## src/rtl/pwm_led_bank.sv

```systemverilog
// pwm_led_bank: multi-channel static/breathe PWM LED driver sharing one period counter.
// Define PWM_LED_GAMMA_EN to add a registered gamma curve on the compare value.
module pwm_led_bank #(
    parameter int CHANNELS = 3,
    parameter int WIDTH    = 8,
    parameter int TICK_DIV = 48,
    parameter int FADE_DIV = 64,
    localparam int CW      = (CHANNELS > 1) ? $clog2(CHANNELS) : 1
) (
    input  logic                clk,
    input  logic                rst,
    input  logic                wr_valid,
    output logic                wr_ready,
    input  logic [CW-1:0]       wr_chan,
    input  logic                wr_mode,
    input  logic [WIDTH-1:0]    wr_duty,
    output logic [CHANNELS-1:0] pwm_out,
    output logic                period_start
);
    localparam int PW = (TICK_DIV > 1) ? $clog2(TICK_DIV) : 1;
    localparam int FW = (FADE_DIV > 1) ? $clog2(FADE_DIV) : 1;
    localparam logic [WIDTH-1:0] CNT_LAST = WIDTH'((2 ** WIDTH) - 2);

    logic [PW-1:0]                   presc_q, presc_d;
    logic [WIDTH-1:0]                cnt_q, cnt_d;
    logic [FW-1:0]                   fade_q, fade_d;
    logic                            pending_q, pending_d;
    logic [CW-1:0]                   chan_q, chan_d;
    logic                            pmode_q, pmode_d;
    logic [WIDTH-1:0]                duty_q, duty_d;
    logic [CHANNELS-1:0][WIDTH-1:0]  level_q, level_d, target_q, target_d;
    logic [CHANNELS-1:0]             mode_q, mode_d, dir_q, dir_d;
    logic [CHANNELS-1:0]             pwm_out_q, pwm_out_d;
    logic                            period_start_q, period_start_d;
    logic                            tick, boundary, fade_step;
`ifdef PWM_LED_GAMMA_EN
    logic [CHANNELS-1:0][WIDTH-1:0]  cmp_q, cmp_d;
    logic                            ps1_q;

    function automatic logic [WIDTH-1:0] cmp_fn(input logic [WIDTH-1:0] l);
        logic [2*WIDTH-1:0] w;
        w = {{WIDTH{1'b0}}, l};
        w = w * w + w;
        return w[2*WIDTH-1:WIDTH];
    endfunction
`endif

    assign pwm_out      = pwm_out_q;
    assign period_start = period_start_q;

    always_comb begin
        tick      = presc_q == PW'(TICK_DIV - 1);
        boundary  = tick && cnt_q == CNT_LAST;
        fade_step = boundary && fade_q == FW'(FADE_DIV - 1);
        presc_d   = tick ? '0 : presc_q + PW'(1);
        cnt_d     = boundary ? '0 : cnt_q + WIDTH'(tick);
        fade_d    = fade_step ? '0 : fade_q + FW'(boundary);
        wr_ready  = !pending_q && !rst;
        pending_d = pending_q && !boundary;
        chan_d    = chan_q;
        pmode_d   = pmode_q;
        duty_d    = duty_q;
        if (wr_valid && wr_ready) begin
            pending_d = 1'b1;
            chan_d    = wr_chan;
            pmode_d   = wr_mode;
            duty_d    = wr_duty;
        end
        level_d   = level_q;
        target_d  = target_q;
        mode_d    = mode_q;
        dir_d     = dir_q;
        pwm_out_d = '0;
`ifdef PWM_LED_GAMMA_EN
        cmp_d          = '0;
        period_start_d = ps1_q;
`else
        period_start_d = boundary;
`endif
        for (int i = 0; i < CHANNELS; i++) begin
            // a drained write wins over a fade step landing on the same boundary
            if (boundary && pending_q && chan_q == CW'(i)) begin
                level_d[i]  = pmode_q ? '0 : duty_q;
                target_d[i] = duty_q;
                mode_d[i]   = pmode_q;
                dir_d[i]    = 1'b0;
            end else if (fade_step && mode_q[i]) begin
                if (!dir_q[i] && level_q[i] < target_q[i])
                    level_d[i] = level_q[i] + WIDTH'(1);
                else if (dir_q[i] && level_q[i] != '0)
                    level_d[i] = level_q[i] - WIDTH'(1);
                else
                    dir_d[i] = !dir_q[i];
            end
`ifdef PWM_LED_GAMMA_EN
            cmp_d[i]     = cmp_fn(level_d[i]);
            pwm_out_d[i] = cnt_q < cmp_q[i];
`else
            pwm_out_d[i] = cnt_d < level_d[i];
`endif
        end
    end

    always_ff @(posedge clk) begin
        if (rst) begin
            presc_q        <= '0;
            cnt_q          <= '0;
            fade_q         <= '0;
            pending_q      <= 1'b0;
            chan_q         <= '0;
            pmode_q        <= 1'b0;
            duty_q         <= '0;
            level_q        <= '0;
            target_q       <= '0;
            mode_q         <= '0;
            dir_q          <= '0;
            pwm_out_q      <= '0;
            period_start_q <= 1'b0;
`ifdef PWM_LED_GAMMA_EN
            cmp_q          <= '0;
            ps1_q          <= 1'b0;
`endif
        end else begin
            presc_q        <= presc_d;
            cnt_q          <= cnt_d;
            fade_q         <= fade_d;
            pending_q      <= pending_d;
            chan_q         <= chan_d;
            pmode_q        <= pmode_d;
            duty_q         <= duty_d;
            level_q        <= level_d;
            target_q       <= target_d;
            mode_q         <= mode_d;
            dir_q          <= dir_d;
            pwm_out_q      <= pwm_out_d;
            period_start_q <= period_start_d;
`ifdef PWM_LED_GAMMA_EN
            cmp_q          <= cmp_d;
            ps1_q          <= boundary;
`endif
        end
    end
endmodule
```

## config.mk

```make
export PLATFORM = asap7
export DESIGN_NAME = pwm_led_bank
export DESIGN_NICKNAME = d
export VERILOG_FILES = /design/src/rtl/pwm_led_bank.sv
export SDC_FILE = /design/constraint.sdc
export NUM_CORES = 1
export LEC_CHECK = 0
export ABC_AREA = 1
export BUFFER_PORTS_ARGS = -buffer_cell BUFx2_ASAP7_75t_R
export CORE_UTILIZATION = 60
export CORNER = TC
export DETAILED_ROUTE_END_ITERATION = 16
export PLACE_DENSITY = 0.79
export SLEW_MARGIN = 0
export SYNTH_ARGS = -nofsm -noshare
export SYNTH_HDL_FRONTEND = slang
export SYNTH_SLANG_ARGS = --single-unit
```

## constraint.sdc

```tcl
# times in ps, capacitances in fF
create_clock -name clk -period 770 [get_ports clk]
set_clock_uncertainty 5 [all_clocks]
set_input_delay 154 -clock clk [delete_from_list [all_inputs] [get_ports clk]]
set_output_delay 154 -clock clk [all_outputs]
set_load 2 [all_outputs]
```

======== Yosys cells after proc, flatten, opt, wreduce, memory -nomap -nowiden ========
Index checks and enable logic that the tools add are counted.
storage, ports and cells
  output and inout bits ................... 5
  flip-flop bits (word level) ............. 90
  logic and storage cells ................. 98
  input port bits ......................... 14
cells by class
  bitwise operators ....................... 6
  equality and inequality tests ........... 5
  reductions and logical operators ........ 36
  magnitude comparators ................... 6
  muxes and demuxes ....................... 15
  add/sub/neg operators ................... 9
operators with widths
  operator             number
  $mux 8               14
  $lt 8x8->1           6
  $add 8x1->8 const B  3
  $reduce_bool 8->1    3
  $sub 8x1->8 const B  3
  $logic_and 1x1->1    18
  $eq 6x6->1 const B   2
  $reduce_or 2->1      5
  $reduce_and 3->1     3
  $add 8x1->8          1
  $eq 8x8->1 const B   1
  $add 6x1->6          1
  $add 6x1->6 const B  1
  $logic_not 1->1      6
  $not 1->1            6
  $eq 2x1->1 const B   1
  $eq 2x2->1 const B   1
  $logic_not 2->1      1
  $mux 1               1

======== Logic depth before layout (Yosys ltp) ========
Gate-level depths: netlist of the first run.
  word-level depth ........................ 7
  mapped depth ............................ 18
  gate-level depth less buffers ........... 17

======== Least setup slack after synthesis of the first run ========
Ideal clock, no wire load.
  kind .................................... register -> register
  start point ............................. reg presc_q[0]
  end point ............................... reg pwm_out_q[1], in the netlist pwm_out[1]
  data required time ...................... 744.3 ps
  path buffers ............................ 0
  period minus slack after synthesis ...... 394.1 ps
  data arrival time ....................... 368.4 ps
  stages on the path, launching flop included .. 16
  library setup time ...................... 20.7 ps
  slack ................................... 375.9 ps
  cells stage by stage .................... DFFHQNx1 > NOR2x2 > NAND3x2 > NOR2x2 > NAND2x2 > NOR2x2 > NAND2x2 > NOR2x1 > AND2x2 > NOR2x1 > INVx1 > NOR2x1 > NOR2x1 > NAND2x1 > NOR2x1 > AOI21x1
between the ends
  cells in the longest elaborated chain, start to end .. 7
  elaborated cells on any way between the ends .. 11
  those cells by class .................... 1 x add/sub; 1 x order compare; 1 x eq/ne; 3 x mux; 5 x reduce/logical
ends and longest elaborated chain
  element                                              RTL line  source
  start, declared                                      24        logic [PW-1:0] presc_q, presc_d;
  start signal, assigned                               124       presc_q <= presc_d;
  $eq 6x6->1 *                                         52        tick = presc_q == PW'(TICK_DIV - 1);
  branches (longest 5 deep; another with $add 8x1->8)  n/a
  $lt 8x8->1 *                                         99        pwm_out_d[i] = cnt_d < level_d[i];
  end signal, assigned                                 135       pwm_out_q <= pwm_out_d;
  end, declared                                        33        logic [CHANNELS-1:0] pwm_out_q, pwm_out_d;
Mark *: on every way between the ends.
A chain may end at the register's enable or synchronous reset.

======== Worst setup path after layout of the first run ========
  start point ............................. in rst
  end point ............................... out wr_ready
between the ends
  cells in the longest elaborated chain, start to end .. 2
ends and longest elaborated chain
  element            RTL line  source
  start, declared    11        input logic rst,
  $logic_not 1->1    58        wr_ready = !pending_q && !rst;
  $logic_and 1x1->1  58
  end, declared      13        output logic wr_ready,
No other way between the ends.

==> results of run 1 <==
kinds of logic (layout without fill, tap and decap cells):
kind of cell             count (synthesis)  count (layout)  synth area share, %
adder cells (fa/ha/maj)                  1               1                0.116
AO/OA/AOI/OAI                          231             231                 23.5
buffers and inverters                  172             172                 8.17
AND/OR/NAND/NOR                        437             437                 38.0
flip-flops                              90              90                 23.1
XOR/XNOR                                50              50                 7.10
layout make-up:
type / count / area [um2] / area share (%)
Clock buffer: 12 / 1.68 / 1.43
Clock inverter: 4 / 0.671 / 0.573
Inverter: 137 / 6.24 / 5.33
Multi-Input combinational cell: 719 / 77.9 / 66.6
Sequential cell: 90 / 26.2 / 22.4
Tap cell: 100 / 2.92 / 2.49
Timing Repair Buffer: 19 / 1.40 / 1.20
registers in the layout (all words and copies together) (netlist names):
signal / cells
level_q: 24
target_q: 24
cnt_q: 8
duty_q: 8
fade_q: 6
presc_q: 6
dir_q: 3
mode_q: 3
pwm_out: 3
chan_q: 2
pending_q: 1
period_start: 1
pmode_q: 1
path summary, 6_finish.rpt:
check / startpoint / end / slack [ps] / depth (start not counted)
min: fade_q[4]$_SDFF_PP0_ / fade_q[4]$_SDFF_PP0_ / 60 / 2
min reg2reg: fade_q[4]$_SDFF_PP0_ / fade_q[4]$_SDFF_PP0_ / 60 / 2
max: rst / wr_ready / 235 / 3
max reg2reg: level_q[13]$_SDFF_PP0_ / pwm_out[1]$_SDFF_PP0_ / 328 / 16
worst reg2reg max path, stage delays in order, from the launching register on:
cell and delay, ps:
DFFHQNx1 98, INVx1 29, NOR2x1 18, INVx1 14, AOI21x1 12, NOR2x1 13, NOR2x1 23, NAND2x2 44
INVx3 22, NAND2x1 17, AOI21x1 14, OAI21x1 23, AND3x1 38, NOR2x1 15, NAND2x1 17, NOR2x1 14
AOI21x1 13
synth_stat cells (all sizes together):
cell type	count
AOI22	1
OAI22	4
OR4	1
AOI21	86
AOI211	1
INV	137
BUF	35
XOR2	36
MAJ	1
AND4	3
NAND2	128
NOR2	149
NAND3	30
DFFHQN	90
AO32	3
AO21	21
OR2	3
OAI21	76
NOR3	17
OR3	12
AND2	38
OA211	3
OA21	21
AO22	2
AND3	56
XNOR2	14
OA22	13
layer usage:
metal | track usage (%) | vias up
M6 | 0 | 0
M7 | 0 | -
M2 | 26.9 | 4190
M5 | 1.81 | 0
M1 | - | 3143
M4 | 2.08 | 30
M3 | 23.1 | 364
through the flow:
| stage | instances | instance area, um2 | setup WS (ps) | hold WS [ps] |
|---|---|---|---|---|
| floorplan | 981 | 113 | 376 | 58.2 |
| global placement | 1065 | 115 | 244 | 60.4 |
| detailed placement | 1065 | 115 | 242 | 60.8 |
| CTS | 1081 | 117 | 241 | 60.1 |
| global route | 1081 | 117 | 226 | 63.4 |
| finish | 1081 | 117 | 235 | 60.0 |
where the power goes:
part	internal, W	switching (W)	leakage [nW]	total [W]
Sequential	0.000139	0.00000245	19.8	0.000142
Clock	0.0000456	0.0000534	2.82	0.0000990
Combinational	0.00000411	0.00000908	95.9	0.0000133
Total	0.000189	0.0000649	119	0.000254
==> results.cfg, run 1 <==
[drt]
first_pass_iters = 4
wl_m2_um = 859
wl_m4_um = 212
drt_wl_total_mm = 2.20
route.vias.total = 7727
drc = 0
m3WireLength_mm = 1.10
detail-route-antenna-nets = 0
wl_per_cell_um = 2.03
first_iter_violations = 127
top_layer = M5
vias_per_cell = 7.15

[clock_tree]
cts_setup_buffers = 0
clkLatencyLatePin_ps = 68
max-clock-path-buffers = 2
cts_resized = 0
path_clk_slew_ps = 28
htreeDepth = 3
hold_buffers = 0
cts.root.buffer_cell = BUFx4
cts_num_sinks = 90
cts_made_buffers = 9
cts_tree = done

[sta]
fin_setup_tns_ps = 0
max_freq_mhz = 1870
tightest_slew_ps = 204
rsz0062_at_grt = false
final_max_slew_viol_count = 0
finalSetupViolations = 0
slew_headroom_pct = 36.2
post-route-period-util_pct = 69.4
fin_crit_ps = 535
hold_viol = 0

[critical_path]
critPathMaxStageDelay_ps = 80
end_kind = primary output
cp.required_ps = 611
arrival_ps = 376
cp_slowest_cell = BUFx2
crit_family = buffers and inverters
crit_top_cell = BUFx2
crit_chain = BUFx2 -> NOR2x1 -> BUFx2
worstSetupStartpointType = input port
critPathMaxFanout = 32
worst-path-buf-inv = 2
path_class = input port to primary output

[logic_synthesis]
yosysWarnings = 1
synth_cell_type_count = 38
ys_ff_latch = 90
netlist_instances = 981
ys_seq_area_share_pct = 23.1
yosysTopAreaCell = DFFHQNx1
synthesis.nets = 995
synth.area.top_cells = DFFHQNx1 23%, NOR2x1 11%, NAND2x1 9.3%, AOI21x1 8.8%, OAI21x1 7.8%
yosysTopAreaCellShare_pct = 23.1
syn_area_per_cell_um2 = 0.116
syn_area_um2 = 113

[placement]
port-buffer-count = 18
place_congestion = 0.605
dp_hpwl_mm = 1.78

[cells_and_area]
final_common_cell = NOR2x1
final_layout_size_suffix_gt1_share_pct = 20.0
syn_to_final_growth_pct = 3.20
fill_cells = 1028
diodes = 0
layout_common_cells = 137 x NOR2x1, 125 x INVx1, 121 x NAND2x1, 90 x DFFHQNx1, 86 x AOI21x1
nets = 990
utilization_pct = 63.2

[pwr]
p_total_w = 0.000254
ir_drop_v = 0.00106
p_leak_nw = 119
power_density_nw_per_um2 = 2170

[floorplan]
die_x_um = 15.7
die_area_um2 = 248
core_area_um2 = 185
rows = 50
io_pins = 19
die_h_um = 15.7
start_util_pct = 61.3

[global_route]
grt_pass1_wl_mm = 3.52
grtUsageTotal_pct = 11.2
overflow = 0
grt_start_max_net_pins = 33
grt_pass1_vias = 7105

[run_status]
status = finished, final reports clean

[worst_hold_path]
min_path_type = register to register

[flow_run]
drv_cap = 0
(Power assumes the default switching activity.)
==> run 2, diff against run 1 <==
--- a/config.mk
+++ b/config.mk
@@ -7,10 +7,10 @@
 export LEC_CHECK = 0
 export ABC_AREA = 1
 export BUFFER_PORTS_ARGS = -buffer_cell BUFx2_ASAP7_75t_R
-export CORE_UTILIZATION = 60
+export CORE_UTILIZATION = 58
 export CORNER = TC
 export DETAILED_ROUTE_END_ITERATION = 16
-export PLACE_DENSITY = 0.79
+export PLACE_DENSITY = 0.8
 export SLEW_MARGIN = 0
 export SYNTH_ARGS = -nofsm -noshare
 export SYNTH_HDL_FRONTEND = slang
==> constraint.sdc (replaced) <==
# times in ps, capacitances in fF
create_clock -name clk -period 460 [get_ports clk]
set_clock_uncertainty 5 [all_clocks]
set_input_delay 92 -clock clk [delete_from_list [all_inputs] [get_ports clk]]
set_output_delay 92 -clock clk [all_outputs]
set_load 2 [all_outputs]
==> run 2 against run 1 <==
Effect of this change:
- routed wire length grew 0.64%
- worst hold slack got worse by 24 ps
- sequential share of layout area decreased by 0.36 points
- cell count rose by 1.9%
- via count is 2.1% higher
- global-route usage down 0.52 points
==> results.cfg, run 2 (synthesis results as in run 1) <==
[clock_tree]
hold_buffers = 0
cts_tree = done
path_clk_slew_ps = 32
clkLatencyLatePin_ps = 69
cts_setup_buffers = 0
cts_resized = 0
max-clock-path-buffers = 2
cts_num_sinks = 90
htreeDepth = 3
cts.root.buffer_cell = BUFx4
cts_made_buffers = 9

[sta]
slew_headroom_pct = 59.8
rsz0062_at_grt = false
final_max_slew_viol_count = 0
post-route-period-util_pct = 92.8
hold_viol = 0
fin_crit_ps = 427
tightest_slew_ps = 129
max_freq_mhz = 2340
finalSetupViolations = 0
fin_setup_tns_ps = 0
hold_ws_ps = 36.5

[cells_and_area]
final_layout_size_suffix_gt1_share_pct = 21.5
register_area_um2 = 26.2
syn_to_final_growth_pct = 4.90
final_common_cell = NOR2x1
reg_top3 = level_q: 24 flops, target_q: 24 flops
layout_common_cells = 137 x NOR2x1, 125 x INVx1, 121 x NAND2x1, 90 x DFFHQNx1, 86 x AOI21x1
nets = 1009
fill_cells = 1000
utilization_pct = 62.0
multi_input_area_um2 = 77.9
fin_cells = 1102
diodes = 0

[floorplan]
die_x_um = 16.0
io_pins = 19
core_area_um2 = 192
rows = 51
die_h_um = 16.0
die_area_um2 = 255
start_util_pct = 59.1

[critical_path]
critPathMaxFanout = 8
cp.required_ps = 510
end_kind = register
path_class = register to register
arrival_ps = 477
worstSetupStartpointType = register

[drt]
drc = 0
wl_per_cell_um = 2.00
first_iter_violations = 175
m3WireLength_mm = 1.11
wl_m2_um = 842
wl_m4_um = 212
first_pass_iters = 4
vias_per_cell = 7.16
drt_wl_total_mm = 2.21
route.vias.total = 7887
detail-route-antenna-nets = 0

[pwr]
power_density_nw_per_um2 = 3590
ir_drop_v = 0.00166
p_leak_nw = 122
p_total_w = 0.000427

[global_route]
grt_pass1_vias = 7160
grt_pass1_wl_mm = 3.55
overflow = 0
grtUsageTotal_pct = 10.6
grt_start_max_net_pins = 33

[placement]
place_inst = 1086
port-buffer-count = 18
place_congestion = 0.608
dp_hpwl_mm = 1.80

[flow_run]
drv_cap = 0

[run_status]
status = finished, final reports clean

[worst_hold_path]
min_path_type = input port to register
==> run 2: power breakdown <==
part	total (W)	internal (W)	switching, W
combinational	0.0000223	0.00000700	0.0000152
clock	0.000168	0.0000742	0.0000935
sequential	0.000237	0.000233	0.00000401
total	0.000427	0.000314	0.000113
==> run 2: worst paths after layout <==
check | cells after the start | end | startpoint | slack [ps]
worst min-delay path | 2 | pmode_q$_SDFFE_PP0P_ | wr_mode | 36
worst max-delay path | 15 | pwm_out[1]$_SDFF_PP0_ | presc_q[0]$_SDFF_PP0_ | 33
worst max register to register | 15 | pwm_out[1]$_SDFF_PP0_ | presc_q[0]$_SDFF_PP0_ | 33
worst min register to register | 2 | fade_q[4]$_SDFF_PP0_ | fade_q[4]$_SDFF_PP0_ | 61
==> run 2: metal layers <==
metal  vias to the layer above  share of wire (%)  GRT usage [%]
M1                        3181                  -              -
M2                        4293                 38           25.3
M3                         389                 50           22.0
M4                          24                9.6           2.27
M5                           0                1.8           1.81
M6                           0                  0              0
M7                           -                  0              0
==> run 2: stage by stage <==
step	area, um2	setup WS [ps]
after floorplan	113	65.9
after global placement	116	44.0
after detailed placement	116	35.8
after CTS	119	35.0
after global routing	119	15.3
final	119	33.3
==> run 2: critical path, cell delays in order, from the launching register on <==
cell      delay, ps
DFFHQNx1         78
NOR2x2           28
NAND3x2          27
NOR2x2           28
NAND2x2          25
NOR2x2           21
NAND2x2          20
NOR2x1           13
AND2x2           26
NOR2x1           41
INVx1            21
NOR2x1           20
NOR2x1           16
NAND2x1          15
NOR2x1           14
AOI21x1          13
==> run 2: layout make-up <==
cell class	count	area share (%)
Clock inverter	5	0.833
Sequential cell	90	22.1
Clock buffer	11	1.31
Multi-Input combinational cell	719	65.5
Tap cell	102	2.50
Timing Repair Buffer	38	2.57
Inverter	137	5.24
==> run 3, diff against run 2 <==
--- a/config.mk
+++ b/config.mk
@@ -10,7 +10,7 @@
 export CORE_UTILIZATION = 58
 export CORNER = TC
 export DETAILED_ROUTE_END_ITERATION = 16
-export PLACE_DENSITY = 0.8
+export PLACE_DENSITY_LB_ADDON = 0.1
 export SLEW_MARGIN = 0
 export SYNTH_ARGS = -nofsm -noshare
 export SYNTH_HDL_FRONTEND = slang
==> run 3 against run 2 <==
Effect of this change:
- power down 0.50%
- register-to-register slack about the same
- routed wire length up 0.81%
- worst hold slack better by 0.81 ps
- cell count up 0.36%
- via count down 1.5%
- sequential share of layout area down 0.059 points
- critical path depth unchanged
- design area up 0.27%
- combinational power about the same
- critical path type unchanged
- largest cell class unchanged
==> results.cfg, run 3 (synthesis results as in run 1) <==
[pwr]
power_density_nw_per_um2 = 3560
p_leak_nw = 123
ir_drop_v = 0.00191

[sta]
rsz0062_at_grt = false
slew_headroom_pct = 61.1
post-route-period-util_pct = 92.8
final_max_slew_viol_count = 0
finalSetupViolations = 0
max_freq_mhz = 2340
fin_setup_tns_ps = 0
tightest_slew_ps = 124
hold_viol = 0
hold_ws_ps = 37.3
fin_crit_ps = 427

[global_route]
grt_pass1_wl_mm = 3.56
grt_start_max_net_pins = 33
grtUsageTotal_pct = 10.8
overflow = 0
grt_pass1_vias = 7118

[critical_path]
critPathMaxStageDelay_ps = 84
reg2reg_from = cnt_q[3]$_SDFF_PP0_
crit_family = simple AND/OR/NAND/NOR gates
cp.required_ps = 510
crit_top_cell = NOR2x1
critPathMaxFanout = 6
worstSetupStartpointType = register
startpoint = cnt_q[3]$_SDFF_PP0_
path_class = register to register
worst-path-buf-inv = 2
arrival_ps = 477
end_kind = register
crit_chain = NOR2x1 -> AND2x2 -> NAND3x1 -> NOR2x2 -> NAND2x2 -> NOR2x1 -> INVx1 -> NOR2x1 -> INVx1 -> OAI21x1 -> AOI21x1 -> NOR2x1 -> AOI21x1 -> OAI21x1 -> AOI21x1
cp_slowest_cell = DFFHQNx1

[placement]
dp_hpwl_mm = 1.84
port-buffer-count = 18
place_congestion = 0.618

[floorplan]
start_util_pct = 59.1
rows = 51
die_h_um = 16.0
io_pins = 19
core_area_um2 = 192
die_x_um = 16.0
die_area_um2 = 255

[drt]
m3WireLength_mm = 1.13
vias_per_cell = 7.03
first_pass_iters = 4
wl_per_cell_um = 2.01
wl_m2_um = 916
route.vias.total = 7772
first_iter_violations = 109
detail-route-antenna-nets = 0
drc = 0
drt_wl_total_mm = 2.23
wl_m4_um = 155

[clock_tree]
cts_made_buffers = 9
clkLatencyLatePin_ps = 70
max-clock-path-buffers = 2
cts_setup_buffers = 0
cts_tree = done
htreeDepth = 3
cts_num_sinks = 90
path_clk_slew_ps = 34
cts_resized = 0
cts.root.buffer_cell = BUFx4
hold_buffers = 0

[cells_and_area]
reg_top3 = level_q: 24 flops, target_q: 24 flops
final_common_cell = NOR2x1
syn_to_final_growth_pct = 5.18
diodes = 0
nets = 1013
layout_common_cells = 137 x NOR2x1, 125 x INVx1, 121 x NAND2x1, 90 x DFFHQNx1, 86 x AOI21x1
final_layout_size_suffix_gt1_share_pct = 21.8

[worst_hold_path]
hold_path.startpoint = wr_chan[1]
min_path_type = input port to register

[run_status]
status = finished, final reports clean

[flow_run]
drv_cap = 0
## run 3: changes by cell type in the layout (fill, tap and decap cells not counted)
cell	delta
BUFx10	-1
CKINVDCx6p67	+1
CKINVDCx5p33	-1
INVx8	+1
BUFx3	+4
## run 3: per-layer routing
metal  track usage, %  share of wire, %
M7                  0                 0
M5               1.57              0.94
M6                  0                 0
M4               2.04               7.0
M3               22.5                51
M2               26.1                41
## run 3: metrics by stage
step / cells / power (W) / util [%] / worst slack [ps] / instance area [um2]
3_5_place_dp: 1090 / 0.000269 / 60.9 / 37.9 / 117
2_1_floorplan: 981 / 0.000264 / - / 65.9 / 113
3_3_place_gp: 1090 / 0.000269 / 60.9 / 40.0 / 117
6_report: 1106 / 0.000425 / 62.2 / 33.2 / 119
4_1_cts: 1106 / 0.000426 / 62.2 / 33.8 / 119
5_1_grt: 1106 / 0.000435 / 62.2 / 16.0 / 119
## run 3: worst paths after layout
check,to,slack (ps),cells past startpoint
min,chan_q[1]$_SDFFE_PP0P_,37,2
min reg2reg,fade_q[4]$_SDFF_PP0_,60,2
max reg2reg,pwm_out[0]$_SDFF_PP0_,33,15
max,pwm_out[0]$_SDFF_PP0_,33,15
## run 3: final cells by class
class / count / area, um2
clock buffers: 10 / 1.36
repair buffers: 42 / 3.41
clock inverters: 6 / 1.17
fillers: 1131 / 72.5
well taps: 102 / 2.97
inverters: 137 / 6.24
flip-flops and latches: 90 / 26.2
multi-input cells: 719 / 77.9
## run 3: power by group
group	switching, W	leakage, nW	total (W)	internal, W
logic	0.0000150	101	0.0000223	0.00000720
registers	0.00000419	19.8	0.000237	0.000233
clock network	0.0000978	2.77	0.000165	0.0000676
total	0.000117	123	0.000425	0.000308
